$ cat src/rtl/vending_controller_pkg.sv
// vending_controller_pkg
//   Shared definitions for the vending controller: coin codes, coin values
//   in cents, and the controller state encoding.
package vending_controller_pkg;

  // Coin codes as presented on the coin input and the change_coin output.
  localparam logic [2:0] COIN_NONE    = 3'd0;
  localparam logic [2:0] COIN_NICKEL  = 3'd1;
  localparam logic [2:0] COIN_DIME    = 3'd2;
  localparam logic [2:0] COIN_QUARTER = 3'd3;
  localparam logic [2:0] COIN_DOLLAR  = 3'd4;

  // Coin values in cents. Seven bits hold the largest coin (100).
  localparam int COIN_VAL_W = 7;
  localparam logic [COIN_VAL_W-1:0] VAL_NICKEL  = 7'd5;
  localparam logic [COIN_VAL_W-1:0] VAL_DIME    = 7'd10;
  localparam logic [COIN_VAL_W-1:0] VAL_QUARTER = 7'd25;
  localparam logic [COIN_VAL_W-1:0] VAL_DOLLAR  = 7'd100;

  // ST_IDLE: credit is zero. ST_CREDIT: credit above zero, accepting
  // coins/requests. ST_VEND: one-cycle dispense. ST_CHANGE: paying out.
  typedef enum logic [1:0] {
    ST_IDLE   = 2'd0,
    ST_CREDIT = 2'd1,
    ST_VEND   = 2'd2,
    ST_CHANGE = 2'd3
  } vend_state_t;

endpackage

$ cat src/rtl/vending_controller_coin_decode.sv
// vend_coin_decode
//   Combinational coin code to value map. Used both for inserted coins and
//   for the coin chosen by the change path.
// Ports:
//   code   in  3          coin code
//   value  out COIN_VAL_W value in cents (0 for none/invalid)
//   valid  out 1          code is a real coin (nickel..dollar)
module vend_coin_decode
  import vending_controller_pkg::*;
(
  input  logic [2:0]            code,
  output logic [COIN_VAL_W-1:0] value,
  output logic                  valid
);

  always_comb begin
    value = '0;
    valid = 1'b0;
    case (code)
      COIN_NICKEL:  begin value = VAL_NICKEL;  valid = 1'b1; end
      COIN_DIME:    begin value = VAL_DIME;    valid = 1'b1; end
      COIN_QUARTER: begin value = VAL_QUARTER; valid = 1'b1; end
      COIN_DOLLAR:  begin value = VAL_DOLLAR;  valid = 1'b1; end
      default:      begin value = '0;          valid = 1'b0; end
    endcase
  end

endmodule

$ cat src/rtl/vending_controller.sv
// vending_controller
//   Multi-product vending controller: accepts coins, tracks credit in cents,
//   vends one of NUM_PRODUCTS items at per-item prices, and pays change back
//   one coin per cycle (greedy quarter/dime/nickel). All outputs registered.
// Ports:
//   clk50         in  1         system clock, rising edge
//   reset         in  1         asynchronous active-high reset
//   coin          in  3         coin code (0 none, 1..4 coins, 5..7 invalid)
//   product       in  PROD_W    0 none, k selects item k-1
//   cancel        in  1         refund request (level)
//   dispense      out 1         one-cycle vend pulse
//   item          out PROD_W    index+1 of last vended item
//   credit        out CREDIT_W  current credit in cents
//   change_valid  out 1         a change coin is ejected this cycle
//   change_coin   out 3         code of the ejected coin
//   coin_reject   out 1         one-cycle pulse, inserted coin returned
//   busy          out 1         high in VEND and CHANGE
//
// Output strobes: dispense, change_valid and coin_reject are single-cycle
// valid pulses with no ready/back-pressure; the actuators must accept every
// pulse. item/change_coin are meaningful only while their strobe is high.
module vending_controller
  import vending_controller_pkg::*;
#(
  parameter int NUM_PRODUCTS = 4,
  parameter int PROD_W       = 4,
  parameter int CREDIT_W     = 8,
  parameter int MAX_CREDIT   = 200,
  parameter logic [NUM_PRODUCTS*CREDIT_W-1:0] PRICES = {8'd100, 8'd75, 8'd50, 8'd35}
) (
  input  logic                clk50,
  input  logic                reset,
  input  logic [2:0]          coin,
  input  logic [PROD_W-1:0]   product,
  input  logic                cancel,
  output logic                dispense,
  output logic [PROD_W-1:0]   item,
  output logic [CREDIT_W-1:0] credit,
  output logic                change_valid,
  output logic [2:0]          change_coin,
  output logic                coin_reject,
  output logic                busy
);

  vend_state_t state, state_nx;

  logic [2:0] coin_q;
  logic       prod_armed;

  logic                  coin_evt;
  logic [COIN_VAL_W-1:0] coin_value;
  logic                  coin_ok;
  logic [CREDIT_W:0]     coin_sum;
  logic                  coin_fits;

  logic                prod_valid;
  logic                prod_req;
  logic [CREDIT_W-1:0] sel_price;

  logic [2:0]            chg_code;
  logic [COIN_VAL_W-1:0] chg_value;
  logic                  chg_ok;

  // Actions chosen by the next-state logic for this cycle.
  logic accept_coin, reject_coin, do_vend, eject;

  logic [CREDIT_W-1:0] credit_nx;
  logic [PROD_W-1:0]   item_nx;
  logic [2:0]          change_coin_nx;
  logic                dispense_nx, change_valid_nx, coin_reject_nx, busy_nx, armed_nx;

  // A coin counts only on the cycle its code first appears after a zero.
  assign coin_evt = (coin != COIN_NONE) && (coin_q == COIN_NONE);

  vend_coin_decode u_coin_decode (
    .code  (coin),
    .value (coin_value),
    .valid (coin_ok)
  );

  // One extra bit so credit + dollar cannot wrap before the ceiling test.
  assign coin_sum  = (CREDIT_W+1)'(credit) + (CREDIT_W+1)'(coin_value);
  assign coin_fits = coin_ok && (coin_sum <= (CREDIT_W+1)'(MAX_CREDIT));

  // Price lookup; out-of-range product codes leave prod_valid low.
  always_comb begin
    sel_price  = '0;
    prod_valid = 1'b0;
    for (int i = 0; i < NUM_PRODUCTS; i++) begin
      if (product == PROD_W'(i + 1)) begin
        sel_price  = PRICES[i*CREDIT_W +: CREDIT_W];
        prod_valid = 1'b1;
      end
    end
  end

  assign prod_req = prod_valid && prod_armed;

  // Greedy change coin for the current credit. Credit is always a multiple
  // of 5, so the nickel branch is only reached with exactly 5 left.
  always_comb begin
    if (credit >= CREDIT_W'(VAL_QUARTER))   chg_code = COIN_QUARTER;
    else if (credit >= CREDIT_W'(VAL_DIME)) chg_code = COIN_DIME;
    else                                    chg_code = COIN_NICKEL;
  end

  vend_coin_decode u_change_decode (
    .code  (chg_code),
    .value (chg_value),
    .valid (chg_ok)
  );

  // State register.
  always_ff @(posedge clk50 or posedge reset) begin
    if (reset) state <= ST_IDLE;
    else       state <= state_nx;
  end

  // Next-state logic and per-cycle action selection.
  // In CREDIT the priority is cancel > coin > product; a product request
  // losing to a coin is simply re-evaluated next cycle if still held.
  // The first change coin is ejected on the edge that enters CHANGE, so
  // every CHANGE cycle carries exactly one coin.
  always_comb begin
    state_nx    = state;
    accept_coin = 1'b0;
    reject_coin = 1'b0;
    do_vend     = 1'b0;
    eject       = 1'b0;
    case (state)
      ST_IDLE: begin
        if (coin_evt) begin
          if (coin_fits) begin
            accept_coin = 1'b1;
            state_nx    = ST_CREDIT;
          end else begin
            reject_coin = 1'b1;
          end
        end
      end
      ST_CREDIT: begin
        if (cancel) begin
          // A coin arriving with the cancel is handed straight back.
          reject_coin = coin_evt;
          eject       = 1'b1;
          state_nx    = ST_CHANGE;
        end else if (coin_evt) begin
          if (coin_fits) accept_coin = 1'b1;
          else           reject_coin = 1'b1;
        end else if (prod_req && (credit >= sel_price)) begin
          do_vend  = 1'b1;
          state_nx = ST_VEND;
        end
      end
      ST_VEND: begin
        reject_coin = coin_evt;
        if (credit != '0) begin
          eject    = 1'b1;
          state_nx = ST_CHANGE;
        end else begin
          state_nx = ST_IDLE;
        end
      end
      ST_CHANGE: begin
        reject_coin = coin_evt;
        if (credit != '0) eject    = 1'b1;
        else              state_nx = ST_IDLE;
      end
      default: state_nx = ST_IDLE;
    endcase
  end

  // Output/data next values from the chosen actions.
  always_comb begin
    credit_nx = credit;
    if (accept_coin) credit_nx = coin_sum[CREDIT_W-1:0];
    if (do_vend)     credit_nx = credit - sel_price;
    if (eject)       credit_nx = credit - CREDIT_W'(chg_value);

    item_nx         = do_vend ? product : item;
    dispense_nx     = do_vend;
    change_valid_nx = eject && chg_ok;
    change_coin_nx  = eject ? chg_code : COIN_NONE;
    coin_reject_nx  = reject_coin;
    busy_nx         = (state_nx == ST_VEND) || (state_nx == ST_CHANGE);

    // Re-arm only after product returns to 0, so a held button vends once.
    if (do_vend)                 armed_nx = 1'b0;
    else if (product == '0)      armed_nx = 1'b1;
    else                         armed_nx = prod_armed;
  end

  // Registered outputs and datapath. coin_q resets to all-ones so a coin
  // held across reset release is never seen as a fresh insertion.
  always_ff @(posedge clk50 or posedge reset) begin
    if (reset) begin
      credit       <= '0;
      item         <= '0;
      dispense     <= 1'b0;
      change_valid <= 1'b0;
      change_coin  <= COIN_NONE;
      coin_reject  <= 1'b0;
      busy         <= 1'b0;
      coin_q       <= 3'b111;
      prod_armed   <= 1'b0;
    end else begin
      credit       <= credit_nx;
      item         <= item_nx;
      dispense     <= dispense_nx;
      change_valid <= change_valid_nx;
      change_coin  <= change_coin_nx;
      coin_reject  <= coin_reject_nx;
      busy         <= busy_nx;
      coin_q       <= coin;
      prod_armed   <= armed_nx;
    end
  end

endmodule

$ cat config.mk
export PLATFORM = asap7
export DESIGN_NAME = vending_controller
export DESIGN_NICKNAME = d
export VERILOG_FILES = /design/src/rtl/vending_controller_pkg.sv /design/src/rtl/vending_controller_coin_decode.sv /design/src/rtl/vending_controller.sv
export SDC_FILE = /design/constraint.sdc
export NUM_CORES = 1
export LEC_CHECK = 0
export ABC_AREA = 1
export BUFFER_PORTS_ARGS = -buffer_cell BUFx2_ASAP7_75t_R
export CAP_MARGIN = 5
export CORE_MARGIN = 1
export CORE_UTILIZATION = 51
export CORNER = WC
export CTS_CLUSTER_DIAMETER = 20
export DETAILED_ROUTE_END_ITERATION = 10
export PLACE_DENSITY_LB_ADDON = 0.15
export SETUP_SLACK_MARGIN = 15.0
export SYNTH_ARGS = -nofsm -noshare
export SYNTH_HDL_FRONTEND = slang
export SYNTH_SLANG_ARGS = --single-unit
$ cat constraint.sdc
# times in ps, capacitances in fF
create_clock -name clk50 -period 846 [get_ports clk50]
set_input_delay 42.3 -clock clk50 [delete_from_list [all_inputs] [get_ports clk50]]
set_output_delay 42.3 -clock clk50 [all_outputs]
set_load 1 [all_outputs]
* Yosys cells after proc, flatten, opt, wreduce, memory -nomap -nowiden
Cells that the tools add are included.
Operators by class: $add $sub $neg 3, magnitude comparators 4, equal/unequal tests 17, multiplexer cells 43, reduce and logical (&&, ||, !) cells 16
Operator list (count):
- 7-bit case mux with 4 select lines | 2
- 8-bit two-way mux | 6
- 1-bit two-way mux | 20
- 2-bit two-way mux | 9
- 2-bit == test, second input constant | 6
- 8-bit by 7-bit adder with 9-bit output | 1
- 9-bit by 8-bit <= comparator with 1-bit output, second input constant | 1
- 4-bit by 2-bit == test with 1-bit output, second input constant | 2
- 8-bit by 4-bit >= comparator with 1-bit output, second input constant | 1
- 8-bit by 5-bit >= comparator with 1-bit output, second input constant | 1
- 8-bit >= comparator | 1
- 2-bit case mux with 4 select lines | 1
- 8-bit nonzero test | 1
- 4-bit OR reduction | 2
- 8-bit by 7-bit subtractor with 8-bit output | 1
- 8-bit subtractor | 1
- 3-bit by 2-bit == test with 1-bit output, second input constant | 2
- 6-bit two-way mux | 1
- 3-bit nonzero test | 2
- 1-bit logical AND | 5
- 2-bit by 1-bit == test with 1-bit output, second input constant | 2
- 4-bit by 1-bit == test with 1-bit output, second input constant | 1
- 4-bit by 3-bit == test with 1-bit output, second input constant | 1
- 4-bit zero test | 1
- 11 further kinds | 12
Storage, ports and cells: register bits after elaboration 25, bits of input ports 10, word-level logic and storage cells 93

* Depth between registers and ports, before layout
depth after elaboration 13, mapped depth 19, depth with buffers taken out 18

* Cells and area by module
Synthesis repeated with hierarchy kept, for this count alone.
Second synthesis, totals: cell total of the unflattened synthesis 355, area total of the unflattened synthesis 41.655 um2
Modules (own cells, without submodules):
- vending_controller | instances 1, cells each 327, area an instance 39.293 um2
- vend_coin_decode | instances 2, cells each 14, area an instance 1.181 um2

* Least setup slack after synthesis
Ideal clock, no wire load.
path type flip-flop to flip-flop, from reg credit[2], to reg credit[4], setup time 36.6 ps, arrival 709.9 ps, data required time 809.4 ps, slack 99.5 ps, stages on the path, launching flop included 18, path buffers 1, path through DFFASRHQNx1 > INVx1 > AOI21x1 > NOR2x1 > NAND2x1 > AOI21x1 > INVx1 > AO22x1 > FAx1 > XNOR2x2 > AND2x2 > INVx1 > AOI21x1 > NOR3x1 > AOI21x1 > BUFx12f > NAND2x2 > OAI21x1
Between the ends: longest elaborated chain between the ends 8
Ends and longest elaborated chain:
- start: declaration | line vending_controller.sv:38 | output logic [CREDIT_W-1:0] credit,
- start signal: assignment | line vending_controller.sv:207 | credit <= credit_nx;
- 8-bit by 7-bit adder with 9-bit output or 8-bit >= comparator (tied branches) | line vending_controller.sv:82, vending_controller.sv:150
- 9-bit by 8-bit <= comparator with 1-bit output or 1-bit logical AND (tied branches) | line vending_controller.sv:83, vending_controller.sv:150
- 1-bit logical AND or 1-bit two-way mux (tied branches) | line vending_controller.sv:83, vending_controller.sv:150
- 1-bit two-way mux (on tied branches) | line vending_controller.sv:133, vending_controller.sv:148, vending_controller.sv:147
- 1-bit two-way mux (on tied branches) | line vending_controller.sv:147, vending_controller.sv:142
- 1-bit two-way mux (on tied branches) | line vending_controller.sv:142, vending_controller.sv:130
- 1-bit case mux with 2 select lines or 8-bit two-way mux (tied branches) | line vending_controller.sv:130, vending_controller.sv:177
- 3-bit nonzero test (no source line) or 8-bit two-way mux (tied branches)
Several ways; a longest one is shown, not always the timed one. The select of a mux whose other input is x is not followed. A chain may end at the register's enable or synchronous reset.

* Worst setup path after layout
from reg credit[1], to reg credit[2]
The elaborated chain is that of the path after synthesis.

==> results.json <==
{
  "outcome": "completed",
  "hold_viol_final": 0,
  "clk_latency_ps": 75,
  "setup_viol": 0,
  "relSlewSlack": 0.440,
  "cts_resized": 0,
  "crit_buf_inv": 4,
  "netlist_instances": 328,
  "worstMarginPinSlew_ps": 179,
  "cts_max_path_buffers": 2,
  "io_buffers": 27,
  "dp_slack_ps": 68.0,
  "crit_family": "buffers and inverters",
  "crit_required_ps": 893,
  "synth_area_leader_cell": "DFFASRHQNx1",
  "cts.sinks": 23,
  "synth.most_common_cell": "INVx1",
  "dp_cells": 438,
  "power_density_mw_per_mm2": 6310,
  "drc": 0,
  "yosys-top-cells-area": "DFFASRHQNx1 (23%), AOI21x1 (13%), NAND2x1 (11%), OAI21x1 (7.0%), INVx1 (6.4%)",
  "viasPerCell": 6.09,
  "vdd_ir_drop_max_mv": 1.62,
  "cp_max_fo": 15,
  "synth_common_cells": "INVx1 (56), NAND2x1 (46), AOI21x1 (42)",
  "hold-worst-slack_ps": 18.0,
  "yosysSeqAreaShare": 0.229,
  "ys_warn_count": 1,
  "routabilityCongestion": 0.542,
  "grt_usage": 0.0828,
  "area_growth_pct": 14.1,
  "drive_gt1_frac": 0.260,
  "place_area_um2": 42.5,
  "firstDrtPassIters": 3,
  "crit_path_start_kind": "flip-flop",
  "rows": 31,
  "fin_cells": 451,
  "antenna_cells": 0,
  "hold_path_class": "in -> async",
  "critPathCaptureType": "flip-flop",
  "slowest_delay_ps": 134,
  "m3_length_um": 355,
  "drv_cap": 0,
  "rsz0062_at_grt": "no",
  "dr_wl_m4_um": 50,
  "area.sequential_um2": 8.72,
  "multi_input_area_um2": 25.4,
  "cts_made_buffers": 3,
  "wirelength_um": 715,
  "maxClockFrequency_mhz": 1290,
  "hpwl_um": 601,
  "dieHeight_um": 10.6,
  "syn_area_um2": 38.1,
  "finalNetCount": 405,
  "dieArea_um2": 113,
  "crit_chain": "INVx1 -> FAx1 -> NOR2x1 -> NAND2x1 -> AOI21x1 -> INVx1 -> AO22x1 -> FAx1 -> XNOR2x2 -> AND2x2 -> INVx1 -> AOI21x1 -> NOR3x1 -> AOI21x1 -> BUFx3 -> NAND2x1 -> OAI21x1",
  "core_area_um2": 71.9,
  "wire_per_inst_um": 1.59,
  "arrival_ps": 824,
  "fin_setup_tns_ps": 0,
  "synth-async-reset-ratio": 1.00,
  "num_io_pins": 29,
  "skew_ps": 7.48,
  "worst_slack_ps": 69.2,
  "start_util": 0.531,
  "grt_pass1_wl_um": 1210,
  "finalCriticalPeriod_ps": 777,
  "synth-seq-cells": 23,
  "fin_crit_sh": 0.918,
  "slew_violations": 0,
  "fillers": 455,
  "synth_ff_type": "DFFASRHQNx1",
  "drtIter0Drc": 34,
  "ant_nets": 0,
  "p_leak_nw": 406,
  "htree_levels": 1,
  "crit_type": "reg -> reg",
  "clock-root-buffer": "BUFx2",
  "synth_top_area_share": 0.229,
  "die_w_um": 10.6,
  "clk_pin_slew_ps": 69,
  "grt_start_max_net_pins": 24,
  "wl_m2_um": 294,
  "stdcell_area_um2": 43.5,
  "vias": 2746,
  "grt_pass1_vias": 2606,
  "syn_area_per_cell_um2": 0.116,
  "cpMaxStageDelayCell": "DFFASRHQNx1",
  "ys_types": 36,
  "overflow": 0,
  "cts_tree": "built"
}
## sequential cells by signal (all words and copies together), names as in the netlist, 2 cells and up
register     flops
change_coin      2
coin_q           3
credit           8
item             4
## kinds of logic (layout without fill, tap and decap cells)
kind of cell / Yosys count / in the layout / synth area share
adder cells (fa/ha/maj): 5 / 5 / 0.0268
AND/OR/NAND/NOR: 128 / 128 / 0.330
flip-flops: 23 / 23 / 0.229
other: 2 / 24 / 0.00229
XOR/XNOR: 12 / 12 / 0.0505
buffers and inverters: 72 / 111 / 0.104
AO/OA/AOI/OAI: 86 / 86 / 0.257
## per-layer routing
layer,track usage,vias up,part of all wire
M1,-,1118,-
M2,0.200,1490,0.41
M3,0.169,120,0.50
M4,0.0144,18,0.070
M5,0.0165,0,0.021
M6,0,0,0
M7,0,-,0
## where the power goes
part           leakage (nW)   total, W  internal, W  switching [W]
registers              55.1  0.0000496    0.0000386      0.0000110
clock network          7.07  0.0000153   0.00000678     0.00000847
logic                   344   0.000210    0.0000878       0.000122
total                   406   0.000275     0.000133       0.000141
## layout by cell type (no fill, tap or decap), types with 4 or more instances in the layout
master       netlist  final
AO21x1            11     11
NAND2x1           46     46
AND3x1            14     14
AOI21x1           42     42
TIEHIx1            1     23
XOR2x2             8      8
XNOR2x2            4      4
OAI21x1           23     23
INVx3              4      4
BUFx2              3     45
OA21x2             4      4
NOR2x1            27     27
NAND2x2            5      5
INVx1             56     56
NOR2x2             4      4
AND2x2            15     15
FAx1               5      5
DFFASRHQNx1       23     23
NAND3x1            6      6
## tightest hold or removal path, delay by kind of cell
kind / cells / cell delay, ps
buffers and inverters: 3 / 113
## final timing paths
check	slack (ps)	from	depth (start not counted)	to
max	69	credit[1]	17	credit[2]
min	18	reset	3	item[2]
max reg2reg	69	credit[1]	17	credit[2]
min reg2reg	99	item[3]	2	item[3]
max in group asynchronous	738	reset	3	coin_q[2]
min in group clk50	21	cancel	4	busy
## stage by stage
stage | total power [W] | util
floorplan | 0.000234 | -
global placement | 0.000258 | 0.591
detailed placement | 0.000260 | 0.591
CTS | 0.000276 | 0.606
global route | 0.000288 | 0.606
finish | 0.000275 | 0.606
## layout make-up
class	count	area share
Inverter	63	0.0676
Tie cell	24	0.0241
Tap cell	62	0.0415
Multi-Input combinational cell	231	0.582
Sequential cell	23	0.200
Clock buffer	4	0.00971
Timing Repair Buffer	44	0.0743
## what timing repair did
item | in CTS | in global routing
endpoints found under the hold margin | 6 | 0
setup buffers | 0 | 0
hold buffers | 9 | 0
(Power assumes the default switching activity.)
